===== config.mk =====
export PLATFORM = ihp-sg13g2
export DESIGN_NAME = servisia_mem_ctrl_flat
export DESIGN_NICKNAME = d
export VERILOG_FILES = /design/src/rtl/servisia_mem_ctrl_if.sv /design/src/rtl/servisia_mem_ctrl.sv /design/src/flat_wrapper.sv
export SDC_FILE = /design/constraint.sdc
export NUM_CORES = 1
export LEC_CHECK = 0
export BUFFER_PORTS_ARGS = -buffer_cell sg13g2_buf_2
export CELL_PAD_IN_SITES_DETAIL_PLACEMENT = 0
export CELL_PAD_IN_SITES_GLOBAL_PLACEMENT = 1
export CORE_UTILIZATION = 47
export CTS_BUF_LIST = sg13g2_buf_4 sg13g2_buf_8 sg13g2_buf_16
export CTS_CLUSTER_DIAMETER = 120
export DETAILED_ROUTE_END_ITERATION = 10
export MAX_ROUTING_LAYER = Metal4
export PLACE_DENSITY = 0.95
export SLEW_MARGIN = 20
export SYNTH_ARGS = -nofsm -noshare
export SYNTH_HDL_FRONTEND = slang
export SYNTH_SLANG_ARGS = --single-unit

===== constraint.sdc =====
create_clock -name clk_i -period 2.8 [get_ports clk_i]
set_input_delay 0.28 -clock clk_i [delete_from_list [all_inputs] [get_ports clk_i]]
set_output_delay 0.28 -clock clk_i [all_outputs]
set_load 0.02 [all_outputs]

===== src/rtl/servisia_mem_ctrl_if.sv =====
// Wishbone-side bundle between SERV and the byte-serialising memory controller.
// The master drives the request fields; the slave returns read data and acknowledge.
interface servisia_mem_ctrl_if;
    logic [31:0] wb_adr_i;
    logic [31:0] wb_dat_i;
    logic [3:0]  wb_sel_i;
    logic        wb_we_i;
    logic        wb_stb_i;
    logic [31:0] wb_rdt_o;
    logic        wb_ack_o;

    modport master (
        output wb_adr_i,
        output wb_dat_i,
        output wb_sel_i,
        output wb_we_i,
        output wb_stb_i,
        input  wb_rdt_o,
        input  wb_ack_o
    );

    modport slave (
        input  wb_adr_i,
        input  wb_dat_i,
        input  wb_sel_i,
        input  wb_we_i,
        input  wb_stb_i,
        output wb_rdt_o,
        output wb_ack_o
    );
endinterface


===== src/rtl/servisia_mem_ctrl.sv =====
// Splits each 32-bit Wishbone access into four little-endian byte accesses on the 8-bit
// memory port, reassembling read bytes; every transaction acks six cycles after accept.
module servisia_mem_ctrl #(
    parameter int ADDR_W = 20
) (
    input  logic              clk_i,
    input  logic              rst_i,
    servisia_mem_ctrl_if.slave wb,
    output logic              read_o,
    output logic              write_o,
    output logic [ADDR_W-1:0] addr_o,
    output logic [7:0]        wdata_o,
    input  logic [7:0]        rdata_i
);

    typedef enum logic [1:0] {
        ST_IDLE,
        ST_ACCESS,
        ST_LAST,
        ST_ACK
    } state_t;

    state_t            state_q, state_d;
    logic [1:0]        cnt_q, cnt_d;
    logic [ADDR_W-3:0] adr_q, adr_d;
    logic [31:0]       dat_q, dat_d;
    logic [3:0]        sel_q, sel_d;
    logic              we_q, we_d;
    logic [31:0]       rdt_q, rdt_d;
    logic              read_q, read_d;
    logic              write_q, write_d;
    logic [ADDR_W-1:0] addr_q, addr_d;
    logic [7:0]        wdata_q, wdata_d;
    logic [1:0]        next_idx;
    logic [1:0]        prev_idx;
    logic              unused_adr_bits;

    assign unused_adr_bits = ^{wb.wb_adr_i[31:ADDR_W], wb.wb_adr_i[1:0]};

    // Memory-port outputs are computed one cycle ahead so they leave the block straight from flops.
    always_comb begin
        state_d  = state_q;
        cnt_d    = cnt_q;
        adr_d    = adr_q;
        dat_d    = dat_q;
        sel_d    = sel_q;
        we_d     = we_q;
        rdt_d    = rdt_q;
        read_d   = 1'b0;
        write_d  = 1'b0;
        addr_d   = addr_q;
        wdata_d  = wdata_q;
        next_idx = cnt_q + 2'd1;
        prev_idx = cnt_q - 2'd1;

        case (state_q)
            ST_IDLE: begin
                if (wb.wb_stb_i) begin
                    adr_d   = wb.wb_adr_i[ADDR_W-1:2];
                    dat_d   = wb.wb_dat_i;
                    sel_d   = wb.wb_sel_i;
                    we_d    = wb.wb_we_i;
                    cnt_d   = 2'd0;
                    state_d = ST_ACCESS;
                    read_d  = ~wb.wb_we_i;
                    write_d = wb.wb_we_i & wb.wb_sel_i[0];
                    addr_d  = {wb.wb_adr_i[ADDR_W-1:2], 2'b00};
                    wdata_d = wb.wb_dat_i[7:0];
                end
            end

            ST_ACCESS: begin
                // Memory read data lags read_o by one cycle, so this cycle returns the previous byte.
                if (!we_q && cnt_q != 2'd0) begin
                    rdt_d[{prev_idx, 3'b000} +: 8] = rdata_i;
                end
                if (cnt_q == 2'd3) begin
                    state_d = ST_LAST;
                end else begin
                    cnt_d   = next_idx;
                    read_d  = ~we_q;
                    write_d = we_q & sel_q[next_idx];
                    addr_d  = {adr_q, next_idx};
                    wdata_d = dat_q[{next_idx, 3'b000} +: 8];
                end
            end

            ST_LAST: begin
                if (!we_q) begin
                    rdt_d[31:24] = rdata_i;
                end
                state_d = ST_ACK;
            end

            ST_ACK: begin
                state_d = ST_IDLE;
            end

            default: begin
                state_d = ST_IDLE;
            end
        endcase
    end

    always_ff @(posedge clk_i) begin
        if (rst_i) begin
            state_q <= ST_IDLE;
            cnt_q   <= 2'd0;
            adr_q   <= '0;
            dat_q   <= 32'd0;
            sel_q   <= 4'd0;
            we_q    <= 1'b0;
            rdt_q   <= 32'd0;
            read_q  <= 1'b0;
            write_q <= 1'b0;
            addr_q  <= '0;
            wdata_q <= 8'd0;
        end else begin
            state_q <= state_d;
            cnt_q   <= cnt_d;
            adr_q   <= adr_d;
            dat_q   <= dat_d;
            sel_q   <= sel_d;
            we_q    <= we_d;
            rdt_q   <= rdt_d;
            read_q  <= read_d;
            write_q <= write_d;
            addr_q  <= addr_d;
            wdata_q <= wdata_d;
        end
    end

    assign read_o      = read_q;
    assign write_o     = write_q;
    assign addr_o      = addr_q;
    assign wdata_o     = wdata_q;
    assign wb.wb_rdt_o = rdt_q;
    assign wb.wb_ack_o = (state_q == ST_ACK);

endmodule


===== src/flat_wrapper.sv =====
// flat-port wrapper written by rule: the top's interface ports become plain ports
module servisia_mem_ctrl_flat 
#(
    parameter int ADDR_W = 20
)
  (clk_i, rst_i, read_o, write_o, addr_o, wdata_o, rdata_i, wb_wb_adr_i, wb_wb_dat_i, wb_wb_sel_i, wb_wb_we_i, wb_wb_stb_i, wb_wb_rdt_o, wb_wb_ack_o);
  servisia_mem_ctrl_if wb_i ();
  input  logic clk_i;
  input  logic rst_i;
  output logic read_o;
  output logic write_o;
  output logic [ADDR_W-1:0] addr_o;
  output logic [7:0] wdata_o;
  input  logic [7:0] rdata_i;
  input wire logic [$bits(wb_i.wb_adr_i)-1:0] wb_wb_adr_i;
  input wire logic [$bits(wb_i.wb_dat_i)-1:0] wb_wb_dat_i;
  input wire logic [$bits(wb_i.wb_sel_i)-1:0] wb_wb_sel_i;
  input wire logic [$bits(wb_i.wb_we_i)-1:0] wb_wb_we_i;
  input wire logic [$bits(wb_i.wb_stb_i)-1:0] wb_wb_stb_i;
  output wire logic [$bits(wb_i.wb_rdt_o)-1:0] wb_wb_rdt_o;
  output wire logic [$bits(wb_i.wb_ack_o)-1:0] wb_wb_ack_o;
  assign wb_i.wb_adr_i = wb_wb_adr_i;
  assign wb_i.wb_dat_i = wb_wb_dat_i;
  assign wb_i.wb_sel_i = wb_wb_sel_i;
  assign wb_i.wb_we_i = wb_wb_we_i;
  assign wb_i.wb_stb_i = wb_wb_stb_i;
  assign wb_wb_rdt_o = wb_i.wb_rdt_o;
  assign wb_wb_ack_o = wb_i.wb_ack_o;
  servisia_mem_ctrl #(.ADDR_W(ADDR_W)) u_core (.clk_i(clk_i), .rst_i(rst_i), .wb(wb_i), .read_o(read_o), .write_o(write_o), .addr_o(addr_o), .wdata_o(wdata_o), .rdata_i(rdata_i));
endmodule

==> results.tsv, run 1 <==
metric	value	unit
die_h	184	um
yosysWarnings	1	
cts_buffers	49	
ys_seq_area_share	55.7	%
netlist_area	10400	um2
synth_compound_area_share	10.3	%
gp_congestion	0.656	
grt_pass1_wl	32.5	mm
postCtsSetupBuffers	0	
syn2layout_area_growth	31.5	%
setup_slack	1.21	ns
end_kind	flop	
synthXorXnorAreaFrac	0	%
drv_fanout	1	
violations	max-fanout violations	
setup_tns	0	ns
critPathKind	flop to flop	
timing.final.crit_share	56.7	%
synthSimpleGateAreaFrac	19.8	%
rsz0062_at_grt	false	
power_density	373	nW/um2
start_util	48.9	%
dr_total_vias	4655	
p_leak	562	nW
routed_wl	20.8	mm
hold_violations	0	
port_buffers	128	
antenna_found_initial	0	
post_cts_resize_count	0	
status	complete, but fails checks	
clk_latency	0.37	ns
final_nets	961	
cts_sinks	118	
hpwl	16.1	mm
drv_cap	0	
pin_count	143	
drive_gt1_share	20.8	%
yosysUniqueCellTypes	28	
first_pass_iters	4	
grt_pass1_vias	4945	
synthMuxAreaShare	7.52	%
dp_slack	1.25	ns
grt_max_degree	17	
ir_worst_vdd	0.00780	V
fin_worst_skew	0.0135	ns
crit_path_start	u_core.state_q[1]$_SDFFE_PP0P_	
ys_ff_latch	118	
required	3.02	ns
hp-start	rst_i	
cp_common_cell	buf_1	
tightest_slew	0.748	ns
final_cells	889	
clock.fmax	629	MHz
reg2reg_from	u_core.state_q[1]$_SDFFE_PP0P_	
finalMaxSlewViolations	0	
drtIter0Drc	233	
avgSynthCellArea	17.8	um2
grt_use_total	11.7	%
setup_viol_count_final	0	
clock_path_buffers	3	
n_fill_cell	1084	
critPathMaxFanout	8	
drt_drc_violations_left	0	
via_per_inst	5.24	
dp.cells	830	
tap_cells	0	
cts_tree	done	
ant_nets	0	
synthCells	582	
clockRootBuffer	buf_8	
clk_pin_slew_worst_paths	0.02	ns
die_w	184	um
synth_comb_area_leader	simple AND/OR/NAND/NOR gates	
min_path_type	primary input to flop	
post-route-min-period	1.59	ns
total_power	5.09	mW
cp-start-kind	flop	
die-area	33700	um2
holdWs	0.0794	ns
crit_chain	buf_1 -> nand2b_1 -> buf_1 -> buf_1 -> buf_1 -> nand2_1 -> a21oi_1	
slowest_delay	0.27	ns
cts-hold-fix-buffers	0	
slew_headroom	70.2	%
gr-total-overflow	0	
fp.coreArea	21200	um2
cp.arrival	1.81	ns
cp_slowest_cell	dfrbpq_1	
h-tree-depth	5	
wl_per_cell	23.3	um
n_antenna_cell	0	
std_cell_rows	38	
-- cell usage after synthesis (all sizes together) --
master / n / area share (%)
a21o: 8 / 0.98
a21oi: 74 / 6.5
a221oi: 8 / 1.1
a22oi: 1 / 0.10
and2: 3 / 0.26
and3: 1 / 0.12
buf: 47 / 6.4
dfrbpq: 118 / 56
inv: 3 / 0.16
mux2: 43 / 7.5
nand2: 149 / 10
nand2b: 13 / 1.1
nand3: 1 / 0.087
nand3b: 1 / 0.12
nand4: 3 / 0.31
nor2: 45 / 3.3
nor2b: 21 / 1.9
nor3: 19 / 1.7
o21ai: 19 / 1.7
or2: 3 / 0.26
or3: 1 / 0.12
tiehi: 1 / 0.070
-- per-layer routing --
layer	wire length (um)	global-route usage (%)
Metal4	513	0.160
Metal2	11400	21.4
Metal3	8850	13.0
Metal5	0	-
-- cell usage in the layout (no fill, tap or decap), types with 3 or more instances in the layout --
cell type,n
a21o_1,8
mux2_1,43
nor2b_2,3
nor2b_1,18
nand2b_1,13
buf_16,16
nand2_1,149
a21oi_1,74
dfrbpq_1,118
a221oi_1,8
nor2_1,41
buf_8,33
nor3_1,18
inv_1,13
o21ai_1,19
or2_1,3
nand4_1,3
buf_1,50
buf_2,128
nor2_2,4
tiehi,118
and2_1,3
-- where the power goes --
group,internal [mW],switching [mW]
logic,0.129,0.182
clock network,1.70,0.662
registers,2.39,0.0291
total,4.22,0.873
-- cell type report --
type | instances | area, um2 | share of cell area [%]
inverters | 3 | 16.3 | 0.120
flip-flops and latches | 118 | 5780 | 42.4
repair buffers | 178 | 1520 | 11.2
clock inverters | 10 | 54.4 | 0.399
clock buffers | 49 | 1500 | 11.0
tie cells | 118 | 856 | 6.28
multi-input cells | 413 | 3910 | 28.6
-- worst max-delay path: cells and delay by family, from the launching register on --
family / cells / cell delay, ns
buffers and inverters: 4 / 0.79
AND/OR/NAND/NOR: 2 / 0.30
flip-flops: 1 / 0.27
AO/OA/AOI/OAI: 1 / 0.10
-- cell families (layout without fill, tap and decap cells) --
logic type | Yosys count | count (layout)
AO/OA/AOI/OAI | 110 | 110
multiplexers | 43 | 43
buffers and inverters | 50 | 240
flip-flops | 118 | 118
AND/OR/NAND/NOR | 260 | 260
other | 1 | 118
-- stage by stage --
stage	utilization [%]	instance area, um2
after global routing	64.3	13600
after floorplan	-	11200
after CTS	64.3	13600
final	64.3	13600
after detailed placement	56.9	12100
after global placement	56.9	12100
-- sequential cells by signal, summed over array words and instances, names as in the netlist, 2 cells and up --
name                count
u_core.addr_o          20
u_core.adr_q           18
u_core.dat_q           32
u_core.sel_q            3
u_core.state_q          2
u_core.wb.wb_rdt_o     32
u_core.wdata_o          8
-- worst paths after layout --
| kind | endpoint | slack [ns] | depth (start not counted) |
|---|---|---|---|
| worst max register to register | u_core.adr_q[13]$_SDFFE_PP0P_ | 1.21 | 7 |
| worst max-delay path | u_core.adr_q[13]$_SDFFE_PP0P_ | 1.21 | 7 |
| worst min register to register | u_core.adr_q[1]$_SDFFE_PP0P_ | 0.29 | 2 |
| worst min-delay path | u_core.adr_q[15]$_SDFFE_PP0P_ | 0.08 | 2 |
Note: power is estimated with default switching activity, not from simulation.
==> run 2, diff against run 1 <==
--- a/config.mk
+++ b/config.mk
@@ -8,12 +8,12 @@
 export BUFFER_PORTS_ARGS = -buffer_cell sg13g2_buf_2
 export CELL_PAD_IN_SITES_DETAIL_PLACEMENT = 0
 export CELL_PAD_IN_SITES_GLOBAL_PLACEMENT = 1
-export CORE_UTILIZATION = 47
+export CORE_UTILIZATION = 39
 export CTS_BUF_LIST = sg13g2_buf_4 sg13g2_buf_8 sg13g2_buf_16
 export CTS_CLUSTER_DIAMETER = 120
 export DETAILED_ROUTE_END_ITERATION = 10
 export MAX_ROUTING_LAYER = Metal4
-export PLACE_DENSITY = 0.95
+export PLACE_DENSITY = 0.89
 export SLEW_MARGIN = 20
 export SYNTH_ARGS = -nofsm -noshare
 export SYNTH_HDL_FRONTEND = slang
==> constraint.sdc (replaced) <==
create_clock -name clk_i -period 1.4 [get_ports clk_i]
set_input_delay 0.14 -clock clk_i [delete_from_list [all_inputs] [get_ports clk_i]]
set_output_delay 0.14 -clock clk_i [all_outputs]
set_load 0.02 [all_outputs]
==> run 2 against run 1 <==
  * The flow still finishes with violations (max-fanout violations)
  * Utilization fell by 6.7 points
  * Final area up 8.9%
  * Via count grew 5.3%
  * Maximum frequency increased by 33%
  * Sequential cell count did not move
  * Critical endpoint is now u_core.wb.wb_rdt_o[3]$_SDFFE_PP0P_
  * Largest power group unchanged
==> results.tsv, run 2 (same netlist as run 1, synthesis figures left out) <==
metric	value	unit	change
clk_pin_slew_worst_paths	0.02	ns	about the same
fin_worst_skew	0.00460	ns	was 0.0135 ns
violations	max-fanout violations		unchanged
clockRootBuffer	buf_8		unchanged
die_w	198	um	was 184 um
h-tree-depth	5		unchanged
slew_headroom	88.7	%	was 70.2%
layout_common_cells	nand2_1, buf_2, dfrbpq_1, tiehi, a21oi_1		unchanged
final_common_cell	nand2_1		unchanged
hp-start	wb_wb_stb_i		was rst_i
ir_worst_vdd	0.00515	V	was 0.00780 V
critPathMaxFanout	8		unchanged
finalMaxSlewViolations	0		unchanged
clock.fmax	836	MHz	was 629 MHz
fp.coreArea	25800	um2	was 21,200 um2
start_util	40.2	%	was 48.9%
reg2reg_from	u_core.state_q[0]$_SDFFE_PP0P_		was u_core.state_q[1]$_SDFFE_PP0P_
setup_viol_count_final	0		unchanged
cts_tree	done		unchanged
p_leak	795	nW	was 562 nW
setup_tns	0	ns	unchanged
min_to	u_core.state_q[0]$_SDFFE_PP0P_		was u_core.adr_q[15]$_SDFFE_PP0P_
tap_cells	0		unchanged
post-route-min-period	1.20	ns	was 1.59 ns
drv_fanout	1		unchanged
n_fill_cell	1379		was 1,084
status	complete, but fails checks		unchanged
end_kind	flop		unchanged
pin_count	143		unchanged
postCtsSetupBuffers	0		unchanged
wl_per_cell	23.0	um	was 23.3 um
antenna_found_initial	0		unchanged
clk_latency	0.37	ns	about the same
tightest_slew	0.283	ns	was 0.748 ns
hold_violations	0		unchanged
drtIter0Drc	203		was 233
first_pass_iters	4		unchanged
grt_pass1_wl	34.9	mm	was 32.5 mm
grt_use_total	10.9	%	was 11.7%
gr-total-overflow	0		unchanged
rsz0062_at_grt	false		unchanged
clock_path_buffers	3		unchanged
syn2layout_area_growth	43.2	%	was 31.5%
drive_gt1_share	19.9	%	was 20.8%
hold_depth	4		was 2
required	1.63	ns	was 3.02 ns
hpwl	16.5	mm	was 16.1 mm
drv_cap	0		unchanged
gp_congestion	0.619		was 0.656
worstReg2RegEnd	u_core.wb.wb_rdt_o[3]$_SDFFE_PP0P_		was u_core.adr_q[13]$_SDFFE_PP0P_
min_path_type	primary input to flop		unchanged
std_cell_rows	42		was 38
ant_nets	0		unchanged
rrSetupSlack	0.20	ns	was 1.21 ns
critPathKind	flop to flop		unchanged
via_per_inst	5.05		was 5.24
die-area	39200	um2	was 33,700 um2
n_antenna_cell	0		unchanged
port_buffers	128		unchanged
grt_max_degree	17		unchanged
cp-start-kind	flop		unchanged
r2r_cells	5		was 7
timing.final.crit_share	85.4	%	was 56.7%
grt_pass1_vias	5237		was 4,945
die_h	198	um	was 184 um
cts_sinks	118		unchanged
cp.arrival	1.43	ns	was 1.81 ns
final_nets	1043		was 961
holdWs	0.0820	ns	was 0.0794 ns
power_density	695	nW/um2	was 373 nW/um2
dr_total_vias	4901		was 4,655
post_cts_resize_count	0		unchanged
routed_wl	22.4	mm	was 20.8 mm
cts-hold-fix-buffers	63		was 0
cts_buffers	49		unchanged
drt_drc_violations_left	0		unchanged
total_power	10.3	mW	was 5.09 mW
run 2: cell types whose count changed in the layout (fill, tap and decap cells not counted):
| cell | before | now |
|---|---|---|
| buf_1 | 50 | 61 |
| buf_2 | 128 | 133 |
| buf_4 | 0 | 1 |
| buf_8 | 33 | 35 |
| dlygate4sd3_1 | 0 | 63 |
run 2: where the power goes:
| part | internal, mW | switching (mW) |
|---|---|---|
| clock | 3.40 | 1.33 |
| sequential | 4.78 | 0.0592 |
| combinational | 0.372 | 0.386 |
run 2: per-layer routing:
metal	wire (um)	part of all wire [%]	GRT usage, %	up-vias
Metal1	-	-	-	2690
Metal2	12300	55	20.1	2156
Metal3	9640	43	12.1	55
Metal4	388	1.7	0	0
Metal5	0	0	-	-
run 2: critical path: stages, from the launching register on:
cell      delay (ns)
dfrbpq_1        0.24
buf_1           0.15
nand4_1         0.14
buf_1           0.23
mux2_1          0.18
nor2b_1         0.11
run 2: how the worst max path moves through the flow:
stage | from | endpoint | slack (ns) | cells after the start
final | u_core.state_q[0]$_SDFFE_PP0P_ | u_core.wb.wb_rdt_o[3]$_SDFFE_PP0P_ | 0.20 | 5
after CTS | u_core.addr_o[0]$_SDFFE_PP0P_ | u_core.addr_o[10]$_SDFFE_PP0P_ | 0.18 | 5
after detailed placement | u_core.addr_o[0]$_SDFFE_PP0P_ | u_core.addr_o[10]$_SDFFE_PP0P_ | 0.19 | 5
after global routing | u_core.state_q[0]$_SDFFE_PP0P_ | u_core.addr_o[10]$_SDFFE_PP0P_ | 0.05 | 6
after global placement | u_core.addr_o[1]$_SDFFE_PP0P_ | u_core.wdata_o[6]$_SDFFE_PP0P_ | 0.20 | 6
after floorplan | u_core.addr_o[0]$_SDFFE_PP0P_ | u_core.addr_o[10]$_SDFFE_PP0P_ | 0.38 | 8
run 2: per-stage QoR:
stage	std cells	instance area, um2	util [%]	worst slack (ns)
2_1_floorplan	699	11200	-	0.383
3_3_place_gp	849	12300	47.5	0.202
3_5_place_dp	849	12300	47.5	0.187
4_1_cts	971	14900	57.5	0.184
5_1_grt	971	14900	57.5	0.0463
6_report	971	14900	57.5	0.204
run 2: final cells by class:
| class | count | area [um2] | area share, % |
|---|---|---|---|
| multi-input cells | 413 | 3910 | 26.3 |
| clock inverters | 10 | 54.4 | 0.366 |
| repair buffers | 260 | 2740 | 18.4 |
| flip-flops and latches | 118 | 5780 | 38.9 |
| clock buffers | 49 | 1500 | 10.1 |
| inverters | 3 | 16.3 | 0.110 |
| tie cells | 118 | 856 | 5.76 |
==> run 3, diff against run 2 <==
--- a/config.mk
+++ b/config.mk
@@ -5,14 +5,14 @@
 export SDC_FILE = /design/constraint.sdc
 export NUM_CORES = 1
 export LEC_CHECK = 0
+export ABC_AREA = 1
 export BUFFER_PORTS_ARGS = -buffer_cell sg13g2_buf_2
 export CELL_PAD_IN_SITES_DETAIL_PLACEMENT = 0
 export CELL_PAD_IN_SITES_GLOBAL_PLACEMENT = 1
-export CORE_UTILIZATION = 39
+export CORE_UTILIZATION = 38
 export CTS_BUF_LIST = sg13g2_buf_4 sg13g2_buf_8 sg13g2_buf_16
 export CTS_CLUSTER_DIAMETER = 120
 export DETAILED_ROUTE_END_ITERATION = 10
-export MAX_ROUTING_LAYER = Metal4
 export PLACE_DENSITY = 0.89
 export SLEW_MARGIN = 20
 export SYNTH_ARGS = -nofsm -noshare
==> run 3 against run 2 <==
  * The flow still finishes with violations (max-fanout violations)
  * Routed wire length decreased by 1.9%
  * Worst setup slack got worse by 0.045 ns
  * Sequential power increased by 5.8%
  * Final area decreased by 1.8%
  * Final cell count increased by 4.8%
  * Hold slack got worse by 0.064 ns
  * Area after synthesis decreased by 3.0%
  * Combinational power increased by 57%
  * Utilization decreased by 0.84 points
  * Global-route usage decreased by 3.2 points
  * Non-clock buffer count decreased by 7
  * Clock skew about the same
  * Critical endpoint is now u_core.addr_o[11]$_SDFFE_PP0P_
  * Largest power group unchanged
==> results.tsv, run 3 <==
metric	value	unit	change
cts_buffers	49		unchanged
wl_per_cell	21.6	um	was 23.0 um
min_path_type	primary input to flop		unchanged
slew_headroom	89.8	%	was 88.7%
p_sw	2.15	mW	was 1.78 mW
gp_congestion	0.507		was 0.619
holdWs	0.0177	ns	was 0.0820 ns
clockRootBuffer	buf_8		unchanged
ys_ff_latch	118		unchanged
clk_latency	0.36	ns	was 0.37 ns
hpwl	16.7	mm	was 16.5 mm
first_pass_iters	4		unchanged
h-tree-depth	5		unchanged
setup_viol_count_final	0		unchanged
dp.cells	907		was 849
clock_path_buffers	3		unchanged
grt_max_degree	17		unchanged
ant_nets	0		unchanged
clock.fmax	806	MHz	was 836 MHz
tap_cells	0		unchanged
pin_count	143		unchanged
grt_use_total	7.68	%	was 10.9%
cp.arrival	1.47	ns	was 1.43 ns
rsz0062_at_grt	false		unchanged
final_common_cell	a21oi_1		was nand2_1
cts_sinks	118		unchanged
yosysUniqueCellTypes	22		was 28
p_leak	804	nW	was 795 nW
grt_pass1_vias	5366		was 5,237
yosys.area.top_type_share	57.4	%	was 55.7%
tightest_slew	0.256	ns	was 0.283 ns
layout_common_cells	a21oi_1, buf_2, dfrbpq_1, tiehi, o21ai_1		was nand2_1, buf_2, dfrbpq_1, tiehi, a21oi_1
power.share.clock	42.8	%	was 45.8%
netlist_top_cells_count	a21oi_1, dfrbpq_1, o21ai_1		was nand2_1, dfrbpq_1, a21oi_1
die_h	198	um	about the same
drive_gt1_share	19.5	%	was 19.9%
ys_seq_area_share	57.4	%	was 55.7%
drv_cap	0		unchanged
required	1.63	ns	about the same
power_frac_comb	10.8	%	was 7.3%
cts_tree	done		unchanged
fin_worst_skew	0.00505	ns	was 0.00460 ns
antenna_found_initial	0		unchanged
avgSynthCellArea	15.9	um2	was 17.8 um2
die-area	39100	um2	was 39,200 um2
fp.coreArea	25800	um2	about the same
syn2layout_area_growth	45.0	%	was 43.2%
start_util	39.1	%	was 40.2%
r2r_cells	7		was 5
postCtsSetupBuffers	0		unchanged
yosysWarnings	1		unchanged
end_kind	flop		unchanged
grt_pass1_wl	34.4	mm	was 34.9 mm
die_w	198	um	about the same
synth_flop_cell	dfrbpq_1		unchanged
timing.final.crit_share	88.6	%	was 85.4%
critPathMaxFanout	8		unchanged
p_sw_share	19.5	%	was 17.2%
yosys.area.top_type	dfrbpq_1		unchanged
post_cts_resize_count	0		unchanged
drv_fanout	1		unchanged
violations	max-fanout violations		unchanged
finalMaxSlewViolations	0		unchanged
synthCells	634		was 582
internal-power	8.88	mW	was 8.55 mW
n_fill_cell	1388		was 1,379
power.sequential.fraction	46.4	%	was 46.8%
final_cells	1018		was 971
cp-start-kind	flop		unchanged
via_per_inst	4.94		was 5.05
cts-hold-fix-buffers	52		was 63
dr_total_vias	5034		was 4,901
setup_slack	0.159	ns	was 0.204 ns
setup_tns	0	ns	unchanged
std_cell_rows	42		unchanged
power_density	756	nW/um2	was 695 nW/um2
drtIter0Drc	185		was 203
gr-total-overflow	0		unchanged
yosysMostFrequentCell	a21oi_1		was nand2_1
final_nets	1090		was 1,043
ir_worst_vdd	0.0146	V	was 0.00515 V
hold_depth	3		was 4
post-route-min-period	1.24	ns	was 1.20 ns
port_buffers	128		unchanged
drt_drc_violations_left	0		unchanged
hold_violations	0		unchanged
status	complete, but fails checks		unchanged
n_antenna_cell	0		unchanged
post-route-util	56.7	%	was 57.5%
critPathKind	flop to flop		unchanged
routed_wl	21.9	mm	was 22.4 mm
ys_top_cells_by_area	dfrbpq_1, a21oi_1, o21ai_1		was dfrbpq_1, nand2_1, mux2_1
netlist_area	10100	um2	was 10,400 um2
dp_slack	0.183	ns	was 0.187 ns
clk_pin_slew_worst_paths	0.02	ns	about the same
[run 3: through the flow]
step                cell area [um2]  power (mW)
detailed placement            12200        6.26
finish                        14600        11.0
global placement              12200        6.23
global route                  14600        11.4
CTS                           14600        11.1
floorplan                     10900        5.85
[run 3: layer usage]
metal   vias up  track usage (%)  wire length, um
Metal5        -                0                0
Metal4        0           0.0907              370
Metal3       52             12.2             9720
Metal1     2817                -                -
Metal2     2165             19.1            11900
[run 3: power by group through the flow]
stage | clock (mW) | sequential, mW | combinational [mW]
final | 4.72 | 5.12 | 1.19
after floorplan | 0 | 5.22 | 0.629
after global placement | 0 | 5.15 | 1.08
after CTS | 4.78 | 5.13 | 1.19
after detailed placement | 0 | 5.16 | 1.10
after global routing | 4.96 | 5.14 | 1.33
[run 3: final timing paths]
kind                                                     startpoint                                  end  slack [ns]
worst max-delay path                  u_core.addr_o[0]$_SDFFE_PP0P_       u_core.addr_o[11]$_SDFFE_PP0P_        0.16
worst min-delay path                                wb_wb_dat_i[26]        u_core.dat_q[26]$_SDFFE_PP0P_        0.02
worst max register to register        u_core.addr_o[0]$_SDFFE_PP0P_       u_core.addr_o[11]$_SDFFE_PP0P_        0.16
worst min register to register  u_core.wb.wb_rdt_o[15]$_SDFFE_PP0P_  u_core.wb.wb_rdt_o[15]$_SDFFE_PP0P_        0.28
[run 3: cells by family after synthesis]
family | synth area share, %
other | 0.0721
buffers and inverters | 10.1
AO/OA/AOI/OAI | 22.5
flip-flops | 57.4
AND/OR/NAND/NOR | 9.90
[run 3: area by class of cell]
| cell class | count | area, um2 | area share, % |
|---|---|---|---|
| timing repair buffer | 253 | 2600 | 17.8 |
| sequential | 118 | 5780 | 39.6 |
| inverter | 96 | 543 | 3.72 |
| clock inverter | 10 | 54.4 | 0.373 |
| tie | 118 | 856 | 5.87 |
| multi-input combinational | 374 | 3260 | 22.3 |
| clock buffer | 49 | 1500 | 10.3 |
[run 3: critical path, stage by stage (launching register included)]
cell      delay [ns]
dfrbpq_1        0.29
nand2_1         0.12
nand2_2         0.09
nand2_2         0.14
buf_8           0.13
buf_1           0.15
o21ai_1         0.12
a21oi_1         0.06
